--- config.mk ---
export PLATFORM = ihp-sg13g2
export DESIGN_NAME = pipe_ctrl_unit
export DESIGN_NICKNAME = d
export VERILOG_FILES = /design/src/rtl/ctrl_pkg.sv /design/src/rtl/ctrl_decoder.sv /design/src/rtl/pipe_ctrl_unit.sv
export SDC_FILE = /design/constraint.sdc
export NUM_CORES = 1
export LEC_CHECK = 0
export BUFFER_PORTS_ARGS = -buffer_cell sg13g2_buf_2
export CORE_ASPECT_RATIO = 0.7
export CORE_MARGIN = 22
export CORE_UTILIZATION = 46
export CTS_CLUSTER_SIZE = 8
export DETAILED_ROUTE_END_ITERATION = 10
export GPL_ROUTABILITY_DRIVEN = 0
export PLACE_DENSITY_LB_ADDON = 0.1
export SKIP_CTS_REPAIR_TIMING = 1
export SLEW_MARGIN = 5
export SYNTH_ARGS = -nofsm -noshare
export SYNTH_HDL_FRONTEND = slang
export SYNTH_SLANG_ARGS = --single-unit
--- constraint.sdc ---
create_clock -name clk -period 1.5 [get_ports clk]
set_clock_uncertainty 0.05 [all_clocks]
set_input_delay 0.3 -clock clk [delete_from_list [all_inputs] [get_ports clk]]
set_output_delay 0.3 -clock clk [all_outputs]
set_load 0.01 [all_outputs]
--- src/rtl/ctrl_pkg.sv ---
// Shared encodings and control-bundle types for the MIPS pipeline control unit.
// CTRL_BRANCH_EN adds the beq/bne branch fields to the EX bundle.
package ctrl_pkg;

  localparam logic [5:0] OpRtype = 6'h00;
  localparam logic [5:0] OpJ     = 6'h02;
  localparam logic [5:0] OpBeq   = 6'h04;
  localparam logic [5:0] OpBne   = 6'h05;
  localparam logic [5:0] OpAddi  = 6'h08;
  localparam logic [5:0] OpAndi  = 6'h0C;
  localparam logic [5:0] OpOri   = 6'h0D;
  localparam logic [5:0] OpLw    = 6'h23;
  localparam logic [5:0] OpSw    = 6'h2B;

  localparam logic [5:0] FnSll = 6'h00;
  localparam logic [5:0] FnSrl = 6'h02;
  localparam logic [5:0] FnAdd = 6'h20;
  localparam logic [5:0] FnSub = 6'h22;
  localparam logic [5:0] FnAnd = 6'h24;
  localparam logic [5:0] FnOr  = 6'h25;
  localparam logic [5:0] FnNor = 6'h27;

  localparam logic [3:0] AluAdd = 4'h0;
  localparam logic [3:0] AluSub = 4'h1;
  localparam logic [3:0] AluSll = 4'h2;
  localparam logic [3:0] AluSrl = 4'h3;
  localparam logic [3:0] AluAnd = 4'h8;
  localparam logic [3:0] AluOr  = 4'h9;
  localparam logic [3:0] AluNor = 4'hD;

  localparam logic [1:0] MuxBRt    = 2'd0;
  localparam logic [1:0] MuxBImm   = 2'd1;
  localparam logic [1:0] MuxBShamt = 2'd2;
  localparam logic       DestRd    = 1'b0;
  localparam logic       DestRt    = 1'b1;
  localparam logic       WbMem     = 1'b0;
  localparam logic       WbAlu     = 1'b1;
  localparam logic [1:0] PcPlus4   = 2'd0;
  localparam logic [1:0] PcJump    = 2'd1;
  localparam logic [1:0] PcBranch  = 2'd2;

  typedef struct packed {
    logic [1:0] mux_1;
    logic       mux_3;
    logic [3:0] sel_alu;
    logic       illegal;
`ifdef CTRL_BRANCH_EN
    logic       is_branch;
    logic       branch_ne;
`endif
  } ex_ctrl_t;

  typedef struct packed {
    logic rd;
    logic wr;
  } mem_ctrl_t;

  typedef struct packed {
    logic mux_2;
    logic banco_wr;
  } wb_ctrl_t;

  typedef struct packed {
    mem_ctrl_t mem;
    wb_ctrl_t  wb;
  } mem_stage_t;

  typedef struct packed {
    ex_ctrl_t  ex;
    mem_ctrl_t mem;
    wb_ctrl_t  wb;
  } ctrl_bundle_t;

  typedef enum logic [0:0] {StRun, StStall} ctrl_state_e;

endpackage

--- src/rtl/ctrl_decoder.sv ---
// Combinational opcode/funct to control-bundle table; unknown encodings yield a NOP
// bundle flagged illegal. Branch opcodes decode only with CTRL_BRANCH_EN.
module ctrl_decoder
  import ctrl_pkg::*;
(
  input  logic [5:0]   opcode,
  input  logic [5:0]   funct,
  output ctrl_bundle_t bundle,
  output logic         reads_rs,
  output logic         reads_rt,
  output logic         is_jump
);

  always_comb begin
    bundle   = '0;
    reads_rs = 1'b1;
    reads_rt = 1'b0;
    is_jump  = 1'b0;
    case (opcode)
      OpRtype: begin
        reads_rt             = 1'b1;
        bundle.ex.mux_3      = DestRd;
        bundle.wb.mux_2      = WbAlu;
        bundle.wb.banco_wr   = 1'b1;
        case (funct)
          FnAdd: bundle.ex.sel_alu = AluAdd;
          FnSub: bundle.ex.sel_alu = AluSub;
          FnAnd: bundle.ex.sel_alu = AluAnd;
          FnOr:  bundle.ex.sel_alu = AluOr;
          FnNor: bundle.ex.sel_alu = AluNor;
          FnSll: begin
            bundle.ex.sel_alu = AluSll;
            bundle.ex.mux_1   = MuxBShamt;
          end
          FnSrl: begin
            bundle.ex.sel_alu = AluSrl;
            bundle.ex.mux_1   = MuxBShamt;
          end
          default: begin
            bundle            = '0;
            bundle.ex.illegal = 1'b1;
          end
        endcase
      end
      OpAddi, OpAndi, OpOri: begin
        bundle.ex.mux_1    = MuxBImm;
        bundle.ex.mux_3    = DestRt;
        bundle.ex.sel_alu  = (opcode == OpAddi) ? AluAdd : (opcode == OpAndi) ? AluAnd : AluOr;
        bundle.wb.mux_2    = WbAlu;
        bundle.wb.banco_wr = 1'b1;
      end
      OpLw: begin
        bundle.ex.mux_1    = MuxBImm;
        bundle.ex.mux_3    = DestRt;
        bundle.ex.sel_alu  = AluAdd;
        bundle.mem.rd      = 1'b1;
        bundle.wb.mux_2    = WbMem;
        bundle.wb.banco_wr = 1'b1;
      end
      OpSw: begin
        reads_rt          = 1'b1;
        bundle.ex.mux_1   = MuxBImm;
        bundle.ex.mux_3   = DestRt;
        bundle.ex.sel_alu = AluAdd;
        bundle.mem.wr     = 1'b1;
      end
      OpJ: begin
        reads_rs = 1'b0;
        is_jump  = 1'b1;
      end
`ifdef CTRL_BRANCH_EN
      OpBeq, OpBne: begin
        reads_rt            = 1'b1;
        bundle.ex.mux_1     = MuxBRt;
        bundle.ex.sel_alu   = AluSub;
        bundle.ex.is_branch = 1'b1;
        bundle.ex.branch_ne = (opcode == OpBne);
      end
`endif
      default: bundle.ex.illegal = 1'b1;
    endcase
  end

endmodule

--- src/rtl/pipe_ctrl_unit.sv ---
// MIPS 5-stage pipeline control: decode, ID/EX/MEM/WB control registers, load-use stall
// FSM and PC/IF-ID control. CTRL_BRANCH_EN enables beq/bne resolved in EX via alu_zero.
module pipe_ctrl_unit
  import ctrl_pkg::*;
#(
  parameter int unsigned REG_ADDR_W   = 5,
  parameter int unsigned ALU_SEL_W    = 4,
  parameter int unsigned STALL_CYCLES = 1
) (
  input  logic                  clk,
  input  logic                  rst,
  input  logic                  instr_valid,
  input  logic [5:0]            opcode,
  input  logic [5:0]            funct,
  input  logic [REG_ADDR_W-1:0] rs,
  input  logic [REG_ADDR_W-1:0] rt,
  input  logic [REG_ADDR_W-1:0] rd,
`ifdef CTRL_BRANCH_EN
  input  logic                  alu_zero,
`endif
  output logic                  pc_enable,
  output logic [1:0]            sel_pc_mux,
  output logic                  if_id_enable,
  output logic                  if_id_flush,
  output logic                  stall,
  output logic [1:0]            ex_mux_1,
  output logic                  ex_mux_3,
  output logic [ALU_SEL_W-1:0]  ex_sel_alu,
  output logic                  mem_rd,
  output logic                  mem_wr,
  output logic                  wb_mux_2,
  output logic                  wb_banco_wr,
  output logic [REG_ADDR_W-1:0] wb_dest,
  output logic                  illegal_op
);

  // The detection cycle is the first bubble, so the STALL state covers the remaining ones.
  localparam logic [1:0] CntInit = (STALL_CYCLES > 1) ? 2'(STALL_CYCLES - 2) : 2'd0;

  ctrl_bundle_t          id_bundle, id_gated, ex_d, ex_q;
  mem_stage_t            mem_q;
  wb_ctrl_t              wb_q;
  logic [REG_ADDR_W-1:0] id_dest, ex_dest_d, ex_dest_q, mem_dest_q, wb_dest_q;
  logic                  reads_rs, reads_rt, is_jump;
  logic                  hazard, branch_taken, stall_now, jump_now;
  ctrl_state_e           state_d, state_q;
  logic [1:0]            cnt_d, cnt_q;

  ctrl_decoder u_decoder (
    .opcode   (opcode),
    .funct    (funct),
    .bundle   (id_bundle),
    .reads_rs (reads_rs),
    .reads_rt (reads_rt),
    .is_jump  (is_jump)
  );

  assign id_dest = (id_bundle.ex.mux_3 == DestRt) ? rt : rd;

  always_comb begin
    id_gated = id_bundle;
    if (id_dest == '0) id_gated.wb.banco_wr = 1'b0;
  end

  assign hazard = instr_valid && ex_q.mem.rd && (ex_dest_q != '0) &&
                  ((reads_rs && (ex_dest_q == rs)) || (reads_rt && (ex_dest_q == rt)));

`ifdef CTRL_BRANCH_EN
  assign branch_taken = ex_q.ex.is_branch && (alu_zero ^ ex_q.ex.branch_ne);
`else
  assign branch_taken = 1'b0;
`endif

  always_comb begin
    state_d   = state_q;
    cnt_d     = cnt_q;
    stall_now = 1'b0;
    case (state_q)
      StRun: begin
        if (hazard && !branch_taken) begin
          stall_now = 1'b1;
          if (STALL_CYCLES > 1) begin
            state_d = StStall;
            cnt_d   = CntInit;
          end
        end
      end
      StStall: begin
        if (branch_taken) begin
          state_d = StRun;
          cnt_d   = 2'd0;
        end else begin
          stall_now = 1'b1;
          if (cnt_q == 2'd0) state_d = StRun;
          else               cnt_d   = cnt_q - 2'd1;
        end
      end
      default: begin
        state_d = StRun;
        cnt_d   = 2'd0;
      end
    endcase
  end

  assign jump_now = instr_valid && is_jump && !stall_now && !branch_taken;

  always_comb begin
    pc_enable    = !rst && !stall_now;
    if_id_enable = !rst && !stall_now;
    stall        = !rst && stall_now;
    if_id_flush  = !rst && (branch_taken || jump_now);
    sel_pc_mux   = PcPlus4;
    if (!rst) begin
      if (branch_taken)  sel_pc_mux = PcBranch;
      else if (jump_now) sel_pc_mux = PcJump;
    end
  end

  always_comb begin
    ex_d      = id_gated;
    ex_dest_d = id_dest;
    if (stall_now || !instr_valid || branch_taken) begin
      ex_d      = '0;
      ex_dest_d = '0;
    end
  end

  always_ff @(posedge clk or posedge rst) begin
    if (rst) begin
      state_q    <= StRun;
      cnt_q      <= 2'd0;
      ex_q       <= '0;
      ex_dest_q  <= '0;
      mem_q      <= '0;
      mem_dest_q <= '0;
      wb_q       <= '0;
      wb_dest_q  <= '0;
    end else begin
      state_q    <= state_d;
      cnt_q      <= cnt_d;
      ex_q       <= ex_d;
      ex_dest_q  <= ex_dest_d;
      mem_q      <= '{mem: ex_q.mem, wb: ex_q.wb};
      mem_dest_q <= ex_dest_q;
      wb_q       <= mem_q.wb;
      wb_dest_q  <= mem_dest_q;
    end
  end

  assign ex_mux_1    = ex_q.ex.mux_1;
  assign ex_mux_3    = ex_q.ex.mux_3;
  assign ex_sel_alu  = ALU_SEL_W'(ex_q.ex.sel_alu);
  assign illegal_op  = ex_q.ex.illegal;
  assign mem_rd      = mem_q.mem.rd;
  assign mem_wr      = mem_q.mem.wr;
  assign wb_mux_2    = wb_q.mux_2;
  assign wb_banco_wr = wb_q.banco_wr;
  assign wb_dest     = wb_dest_q;

endmodule

--- ihp-sg13g2_excerpts/config.mk ---
# Excerpt of ihp-sg13g2/config.mk
# A value set with ?= is a default, which the design's own settings replace.
export DONT_USE_CELLS += \
sg13g2_lgcp_1 \
sg13g2_sighold \
sg13g2_slgcp_1 \
sg13g2_dfrbp_2
export MIN_ROUTING_LAYER    ?= Metal2
export MAX_ROUTING_LAYER    ?= Metal5
--- ihp-sg13g2_excerpts/tech.lef ---
# Excerpt of ihp-sg13g2/lef/sg13g2_tech.lef
LAYER Metal1
  TYPE ROUTING ;
  DIRECTION HORIZONTAL ;
  PITCH 0.42 ;
  WIDTH 0.16 ;
END Metal1
LAYER Metal2
  TYPE ROUTING ;
  DIRECTION VERTICAL ;
  PITCH 0.48 ;
  WIDTH 0.20 ;
END Metal2
LAYER Metal3
  TYPE ROUTING ;
  DIRECTION HORIZONTAL ;
  PITCH 0.42 ;
  WIDTH 0.20 ;
END Metal3
LAYER Metal4
  TYPE ROUTING ;
  DIRECTION VERTICAL ;
  PITCH 0.48 ;
  WIDTH 0.20 ;
END Metal4
LAYER Metal5
  TYPE ROUTING ;
  DIRECTION HORIZONTAL ;
  PITCH 0.42 ;
  WIDTH 0.20 ;
END Metal5
# Excerpt of ihp-sg13g2/lef/sg13g2_stdcell.lef
SITE CoreSite
  CLASS CORE ;
  SIZE 0.48 BY 3.78 ;
END CoreSite
--- ihp-sg13g2_excerpts/setRC.tcl ---
# Excerpt of ihp-sg13g2/setRC.tcl
# Resistance in kohm and capacitance in pF, per um of wire. Final timing uses extracted values instead.
set_layer_rc -layer Metal2 -resistance 2.53519E-03 -capacitance 1.69121E-04
set_layer_rc -layer Metal3 -resistance 1.54329E-03 -capacitance 1.82832E-04
set_layer_rc -layer Metal4 -resistance 6.31424E-04 -capacitance 1.66454E-04
set_layer_rc -layer Metal5 -resistance 6.84051E-04 -capacitance 8.57431E-05
set_wire_rc -signal -resistance 2.07259E-03 -capacitance 1.73072E-04
set_wire_rc -clock -resistance 2.48603E-03 -capacitance 1.44812E-04
--- ihp-sg13g2_excerpts/cells.lib ---
/* An excerpt, not the whole library; the values are those that the flow read. It holds, for a
   selection of cell families, the type with the most total area after synthesis of run 1. It also
   covers part of the worst setup path after synthesis of run 1. Delay tables are given for some
   arcs of that path, cut to the rows and columns near its slews and loads. Everything else is left
   out. */
/* ihp-sg13g2/lib/sg13g2_stdcell_typ_1p20V_25C.lib */
library (sg13g2_stdcell_typ_1p20V_25C) {
  delay_model : table_lookup;
  capacitive_load_unit (1,pf);
  leakage_power_unit : "1pW";
  time_unit : "1ns";
  voltage_unit : "1V";
  nom_temperature : 25;
  nom_voltage : 1.2;
  operating_conditions (sg13g2_stdcell_typ_1p20V_25C) {
    process : 1;
    temperature : 25;
    voltage : 1.2;
  }
  lu_table_template (TIMING_DELAY_7x7ds1) {
    variable_1 : input_net_transition;
    variable_2 : total_output_net_capacitance;
  }
  cell (sg13g2_and3_1) {
    area : 12.7008;
    pin (X) {
      direction : "output";
      function : "(A*B*C)";
      timing () {
        related_pin : "B";
        timing_sense : positive_unate;
        timing_type : combinational;
        cell_rise (TIMING_DELAY_7x7ds1) {
          index_1 ("0.6408, 1.263, 2.5074");
          index_2 ("0.001, 0.0234, 0.039");
          values ( \
            "0.234867, 0.322889, 0.367178", \
            "0.300565, 0.402416, 0.448567", \
            "0.391261, 0.51569, 0.567002" \
          );
        }
      }
    }
    pin (A) {
      direction : "input";
      capacitance : 0.00253572;
      rise_capacitance : 0.0025286;
      fall_capacitance : 0.00254283;
    }
    pin (B) {
      direction : "input";
      capacitance : 0.00251441;
      rise_capacitance : 0.00255653;
      fall_capacitance : 0.00247229;
    }
    pin (C) {
      direction : "input";
      capacitance : 0.00252248;
      rise_capacitance : 0.00257661;
      fall_capacitance : 0.00246835;
    }
  }
  cell (sg13g2_buf_1) {
    area : 7.2576;
    pin (X) {
      direction : "output";
      function : "A";
      timing () {
        related_pin : "A";
        timing_sense : positive_unate;
        timing_type : combinational;
        cell_rise (TIMING_DELAY_7x7ds1) {
          index_1 ("0.0186, 0.0966");
          index_2 ("0.001, 0.0234");
          values ( \
            "0.0497009, 0.115315", \
            "0.0829743, 0.149228" \
          );
        }
      }
    }
    pin (A) {
      direction : "input";
      capacitance : 0.00226339;
      rise_capacitance : 0.00229273;
      fall_capacitance : 0.00223405;
    }
  }
  cell (sg13g2_dfrbpq_1) {
    area : 48.9888;
    cell_leakage_power : 510.516;
    pin (Q) {
      direction : "output";
      function : "IQ";
    }
    pin (CLK) {
      direction : "input";
      capacitance : 0.00276968;
      rise_capacitance : 0.00296935;
      fall_capacitance : 0.00253673;
    }
    pin (D) {
      direction : "input";
      capacitance : 0.00141962;
      rise_capacitance : 0.00140953;
      fall_capacitance : 0.00142972;
    }
    pin (RESET_B) {
      direction : "input";
      capacitance : 0.00508666;
      rise_capacitance : 0.00509659;
      fall_capacitance : 0.00507838;
    }
    ff (IQ,IQN) {
      clear : "RESET_B'";
      clocked_on : "CLK";
      next_state : "D";
    }
  }
  cell (sg13g2_inv_1) {
    area : 5.4432;
    pin (Y) {
      direction : "output";
      function : "!(A)";
      timing () {
        related_pin : "A";
        timing_sense : negative_unate;
        timing_type : combinational;
        cell_rise (TIMING_DELAY_7x7ds1) {
          index_1 ("0.0186, 0.0966");
          index_2 ("0.0648, 0.108, 0.18, 0.3");
          values ( \
            "0.199515, 0.318905, 0.518173, 0.849492", \
            "0.243951, 0.363448, 0.563548, 0.894211" \
          );
        }
      }
    }
    pin (A) {
      direction : "input";
      capacitance : 0.00286745;
      rise_capacitance : 0.0029192;
      fall_capacitance : 0.00281571;
    }
  }
  cell (sg13g2_mux2_1) {
    area : 18.144;
    cell_leakage_power : 246.339;
    pin (X) {
      direction : "output";
      function : "(!S*A0)+(S*A1)";
    }
    pin (A0) {
      direction : "input";
      capacitance : 0.00278055;
      rise_capacitance : 0.00282301;
      fall_capacitance : 0.00273808;
    }
    pin (A1) {
      direction : "input";
      capacitance : 0.00288461;
      rise_capacitance : 0.0029269;
      fall_capacitance : 0.00284232;
    }
    pin (S) {
      direction : "input";
      capacitance : 0.00505031;
      rise_capacitance : 0.00509659;
      fall_capacitance : 0.00500403;
    }
  }
  cell (sg13g2_xor2_1) {
    area : 14.5152;
    cell_leakage_power : 184.817;
    pin (X) {
      direction : "output";
      function : "(A^B)";
    }
    pin (A) {
      direction : "input";
      capacitance : 0.00574527;
      rise_capacitance : 0.00581365;
      fall_capacitance : 0.00567688;
    }
    pin (B) {
      direction : "input";
      capacitance : 0.00513561;
      rise_capacitance : 0.00521677;
      fall_capacitance : 0.00505445;
    }
  }
}
# ---- The excerpt's cells in the synthesized netlist of run 1
# cell_type count total_area_um2
set synth_cells_by_type {}
lappend synth_cells_by_type {dfrbpq_1 34 1665.6}
lappend synth_cells_by_type {xor2_1 8 116.1}
lappend synth_cells_by_type {mux2_1 5 90.7}
lappend synth_cells_by_type {buf_1 10 72.6}
lappend synth_cells_by_type {and3_1 4 50.8}
lappend synth_cells_by_type {inv_1 8 43.5}
lappend synth_cells_by_type {{types not in the excerpt (19)} 70 698.5}
lappend synth_cells_by_type {total 139 2737.9}

# ---- Slew, load and delay along the worst setup path after synthesis of run 1
# OpenSTA, ideal clock, no wires.
dict set report synth_launch {
  path_type {input to output}
  input_arrival_ns 0.3000
}
# cell_type arc edge_in_out in_slew_ns output_load_pF arc_delay_ns t_out_ns
set synth_arcs {}
lappend synth_arcs {inv_1 {A -> Y} {fall -> rise} 0.0000 0.1784 0.5028 0.8028}
lappend synth_arcs {and3_1 {B -> X} {rise -> rise} 0.7229 0.0123 0.2888 1.0917}
lappend synth_arcs {buf_1 {A -> X} {rise -> rise} 0.0815 0.0100 0.1031 1.1948}
dict set report synth_capture {
  t_arrival_ns 1.1948
  required_time_ns 1.1500
  setup_slack_ns -0.0448
}

==> results of run 1 <==
-- flip-flops by register name (all words and copies together), names as in the netlist --
name and flops:
cnt_q 2, ex_dest_q 5, ex_mux_1 1, ex_q 4
ex_sel_alu 4, illegal_op 1, mem_dest_q 5, mem_q 2
mem_rd 1, mem_wr 1, state_q 1, wb_banco_wr 1
wb_dest 5, wb_mux_2 1
-- kinds of logic after synthesis --
| logic type | count (synthesis) |
|---|---|
| xor+xnor | 8 |
| flops | 34 |
| compound gates | 17 |
| simple gates | 55 |
| buf+inv | 19 |
| other cells | 1 |
| mux | 5 |
-- report_power, final --
| group | switching (mW) | internal (mW) | total [mW] |
|---|---|---|---|
| Sequential | 0.00918 | 1.26 | 1.27 |
| Combinational | 0.0677 | 0.0812 | 0.149 |
| Clock | 0.203 | 0.231 | 0.435 |
-- synth_stat cells --
cell      instances
dfrbpq_1         34
buf_1            10
nor2_1            9
inv_1             8
xor2_1            8
o21ai_1           7
nand2b_1          6
nor2b_1           6
mux2_1            5
nor3_1            5
nor4_1            5
and3_1            4
nand2_1           4
nand4_1           4
a21o_1            3
a221oi_1          3
and2_1            3
or2_1             3
or4_1             3
a21oi_1           2
a22oi_1           2
or3_2             2
buf_8             1
nand3_1           1
tielo             1
-- layout make-up --
| type | instances | area (um2) |
|---|---|---|
| Multi-Input combinational cell | 85 | 942 |
| Timing Repair Buffer | 77 | 758 |
| Inverter | 8 | 45.4 |
| Fill cell | 295 | 1960 |
| Clock inverter | 6 | 32.7 |
| Sequential cell | 34 | 1670 |
| Tie cell | 1 | 7.26 |
| Clock buffer | 9 | 131 |
-- metrics by stage --
step	std cells	utilization, %	total power, mW
2_1_floorplan	139	-	1.34
3_3_place_gp	200	58.9	1.41
3_5_place_dp	200	58.9	1.41
4_1_cts	215	61.9	1.85
5_1_grt	220	64.7	1.91
6_report	220	64.7	1.85
-- metal layers --
metal	routed length [um]	vias up	track usage (%)
Metal4	114	0	0.247
Metal2	2900	543	12.3
Metal1	-	659	-
Metal3	2550	22	8.78
Metal5	0	-	0
-- path summary, 6_finish.rpt --
kind | startpoint | endpoint | slack [ns] | cells after the start
worst max-delay path | ex_dest_q[4] | if_id_enable | -0.07 | 6
worst min-delay path | mem_q[1] | wb_mux_2 | 0.14 | 0
worst max register to register | ex_dest_q[4] | ex_q[0] | 0.26 | 7
worst min register to register | mem_q[1] | wb_mux_2 | 0.14 | 0
max in group asynchronous | rst | ex_mux_1[0] | 0.68 | 4
min in group asynchronous | rst | ex_dest_q[1] | 0.29 | 2
-- critical path: stages (launching register included) --
cell and delay (ns):
dfrbpq_1 0.22, xor2_1 0.12, nor4_1 0.16, a22oi_1 0.11, or3_2 0.21, and3_1 0.10, buf_2 0.08
==> flow_summary_export.csv, run 1 <==
group,metric,value,unit
logic_synthesis,ys_ff_latch,34,
sta,drv_fanout,0,
sta,fin_crit_sh,105,%
clock_network,clock-sinks,34,
logic_synthesis,yosys.area_share.simple,19.5,%
logic_synthesis,synth.distinct_cells,25,
global_routing,antenna_found_initial,0,
sta,setup_ws,-0.0750,ns
drt,wl,5560,um
run_status,status,"finished, violations left",
finish,syn_to_final_growth,30.9,%
global_routing,first_global_vias,1299,
sta,setup_tns,-0.200,ns
drt,drc,0,
logic_synthesis,synth_cells,139,
logic_synthesis,synthMuxAreaShare,3.31,%
sta,slew_headroom,92.3,%
floorplan,core_area,5540,um2
sta,setup_viol,3,
critical_path,critPathMaxFanout,4,
logic_synthesis,yosysSeqAreaShare,60.8,%
finish,layout.nets,246,
logic_synthesis,synth_nets,169,
critical_path,critPathCaptureType,"output pin",
logic_synthesis,syn_avg_cell_area,19.7,um2
logic_synthesis,synthTopCellsByArea,"dfrbpq_1, xor2_1, mux2_1, buf_1, nor2_1",
floorplan,ioPinCount,53,
floorplan,start_util,49.4,%
sta,worstMarginPinSlew,0.193,ns
global_routing,grt-ovfl-total,0,
logic_synthesis,syn_area,2740,um2
place,dpl_cell_area,3270,um2
clock_network,clk_pin_slew,0.04,ns
finish,final_common_cell,"buf_2",
place,hpwl,4520,um
clock_network,htree_levels,3,
finish,insertedDiodeCount,0,
floorplan,die_w,136,um
sta,fmax,0.635,GHz
critical_path,startpoint_type,"flop",
clock_network,clock_path_buffers,2,
power_and_ir_drop,peakVddDrop,0.00350,V
drt,avgViaCountPerCell,5.56,
drt,firstDrtPassIters,4,
hold_path,hold_path.class,"flop to flop",
logic_synthesis,synth_largest_area_cell,"dfrbpq_1",
sta,final_hold_viol_count,0,
clock_network,cts_root_buffer,"buf_4",
place,preCtsSetupSlack,-0.0776,ns
power_and_ir_drop,leakagePower,142,nW
sta,slew_violations,0,
global_routing,track_usage,5.25,%
logic_synthesis,synth_comb_area_leader,"simple AND/OR/NAND/NOR gates",
sta,rsz0062_at_grt,"yes",
global_routing,grt_pass1_wl,8300,um
power_and_ir_drop,power.density,516,nW/um2
logic_synthesis,yosysWarnings,1,
run,max_cap_violations,0,
clock_network,cts_tree,"built",
drt,wl_per_cell,25.3,um
finish,drive_gt1_share,33.6,%
critical_path,crit_arrival,1.22,ns
place,port_buffers,51,
floorplan,die_h,109,um
sta,whs,0.144,ns
floorplan,dieArea,14800,um2
critical_path,worstPathRequired,1.15,ns
global_routing,grt_max_degree,9,
drt,dr_total_vias,1224,
logic_synthesis,synth_compound_gate_area_share,6.76,%
logic_synthesis,synth_xor_area_share,4.24,%
floorplan,placementRows,16,
run_status,violations,"negative setup slack",
finish,post-route-cell-area,3590,um2
clock_network,clk_latency,0.21,ns
drt,drt_iter0_markers,87,
floorplan,taps,0,
clock_network,numCtsBuffers,9,
drt,ant_nets,0,
logic_synthesis,synth_top_area_share,60.8,%
finish,final_cell_mix,"buf_2, dfrbpq_1, buf_1",
sta,post-route-min-period,1.57,ns
critical_path,path_class,"flop to output pin",
Note: power is estimated with default switching activity, not from simulation.
==> inputs of run 2 (changes only) <==
CORE_ASPECT_RATIO = unset   (was 0.7)
CORE_UTILIZATION = 50   (was 46)
clock period = 1.8 ns   (was 1.5 ns; I/O delays follow)
==> run 2 against run 1 <==
  * The flow now finishes without violations
  * Final cell count decreased by 8.2%
  * Total power decreased by 18%
  * Count of clock-buffer cells in the layout unchanged
  * Largest cell class unchanged
  * Largest power group unchanged
==> flow_summary_export.csv, run 2 (synthesized netlist as in run 1, its figures left out) <==
group,metric,value,unit
sta,rsz0062_at_grt,"no",
critical_path,path_class,"primary input to output pin",
finish,final_cell_mix,"buf_2, dfrbpq_1, inv_1",
floorplan,start_util,51.6,%
floorplan,dieArea,13900,um2
critical_path,cpMaxStageDelayCell,"or4_1",
clock_network,clock-sinks,34,
drt,wl,4990,um
global_routing,track_usage,5.36,%
sta,fin_crit_sh,94.4,%
sta,fmax,0.588,GHz
drt,dr_total_vias,1134,
hold_path,worstHoldPathCells,0,
finish,final_common_cell,"buf_2",
clock_network,cts_tree,"built",
drt,firstDrtPassIters,4,
sta,slew_violations,0,
run_status,status,"completed",
floorplan,die_h,118,um
finish,layout.nets,228,
critical_path,slowest_delay,0.21,ns
critical_path,startpoint_type,"primary input",
critical_path,crit_arrival,1.29,ns
global_routing,grt_max_degree,9,
sta,setup_tns,0,ns
critical_path,critPathCaptureType,"output pin",
finish,insertedDiodeCount,0,
clock_network,cts_root_buffer,"buf_4",
place,dpl_cell_area,3160,um2
clock_network,clk_pin_slew,0.04,ns
sta,drv_fanout,0,
finish,syn_to_final_growth,21.7,%
floorplan,placementRows,19,
finish,post-route-cell-area,3330,um2
global_routing,grt_pass1_wl,7980,um
floorplan,taps,0,
drt,drc,0,
sta,setup_viol,0,
critical_path,critPathMaxFanout,6,
sta,slew_headroom,90.8,%
hold_path,hold_path.class,"flop to flop",
drt,wl_per_cell,24.7,um
floorplan,die_w,118,um
drt,drt_iter0_markers,56,
place,hpwl,4090,um
floorplan,ioPinCount,53,
critical_path,r2r_cells,6,
place,port_buffers,51,
floorplan,core_area,5310,um2
power_and_ir_drop,report.power.total,1.52,mW
power_and_ir_drop,leakagePower,141,nW
clock_network,clk_latency,0.21,ns
global_routing,first_global_vias,1244,
drt,avgViaCountPerCell,5.61,
finish,drive_gt1_share,31.2,%
critical_path,r2r_setup_slack,0.51,ns
global_routing,grt-ovfl-total,0,
critical_path,cp_common_cell,"buf_2",
critical_path,cp_cell_sequence,"buf_2 -> or4_1 -> a221oi_1 -> a22oi_1 -> or3_2 -> and3_1 -> buf_2",
sta,final_hold_viol_count,0,
clock_network,numCtsBuffers,9,
global_routing,antenna_found_initial,0,
critical_path,worstPathRequired,1.39,ns
sta,post-route-min-period,1.70,ns
sta,worstMarginPinSlew,0.230,ns
power_and_ir_drop,power.density,456,nW/um2
clock_network,htree_levels,3,
place,preCtsSetupSlack,0.0814,ns
sta,setup_ws,0.101,ns
power_and_ir_drop,peakVddDrop,0.00175,V
run,max_cap_violations,0,
drt,ant_nets,0,
clock_network,clock_path_buffers,2,
run 2: changes by cell type in the layout (fill, tap and decap cells not counted), sizes merged:
cell	before	now
buf	86	68
run 2: power breakdown:
part           internal (mW)  switching [mW]  total (mW)
registers               1.05         0.00746        1.05
logic                 0.0517          0.0522       0.104
clock network          0.193           0.169       0.362
total                   1.29           0.229        1.52
run 2: area by class of cell:
class | instances | area, um2
Clock buffer | 9 | 131
Multi-Input combinational cell | 85 | 925
Clock inverter | 6 | 32.7
Inverter | 8 | 43.5
Timing Repair Buffer | 59 | 528
Tie cell | 1 | 7.26
Sequential cell | 34 | 1670
Fill cell | 276 | 1980
run 2: path summary, 6_finish.rpt:
check,startpoint,end
min in group asynchronous,rst,wb_dest[2]
max in group asynchronous,rst,mem_q[0]
worst max register to register,ex_dest_q[3],ex_q[0]
worst max-delay path,opcode[5],pc_enable
worst min register to register,mem_q[1],wb_mux_2
worst min-delay path,mem_q[1],wb_mux_2
run 2: worst max-delay path: cells and delay by family:
kind            cells  cell delay, ns
simple gates        3            0.50
buf+inv             2            0.17
compound gates      2            0.26
run 2: stage by stage:
step           cells  hold slack, ns  utilization [%]
6_report         202           0.144             62.8
5_1_grt          202           0.148             62.8
4_1_cts          202           0.145             62.7
3_5_place_dp     187           0.134             59.6
3_3_place_gp     187           0.134             59.6
2_1_floorplan    139           0.134                -
run 2: layer usage:
metal | GRT usage (%) | wire (um) | vias up
Metal5 | 0 | 0 | -
Metal4 | 0 | 85 | 0
Metal3 | 8.39 | 2260 | 14
Metal2 | 13.7 | 2650 | 499
Metal1 | - | - | 621
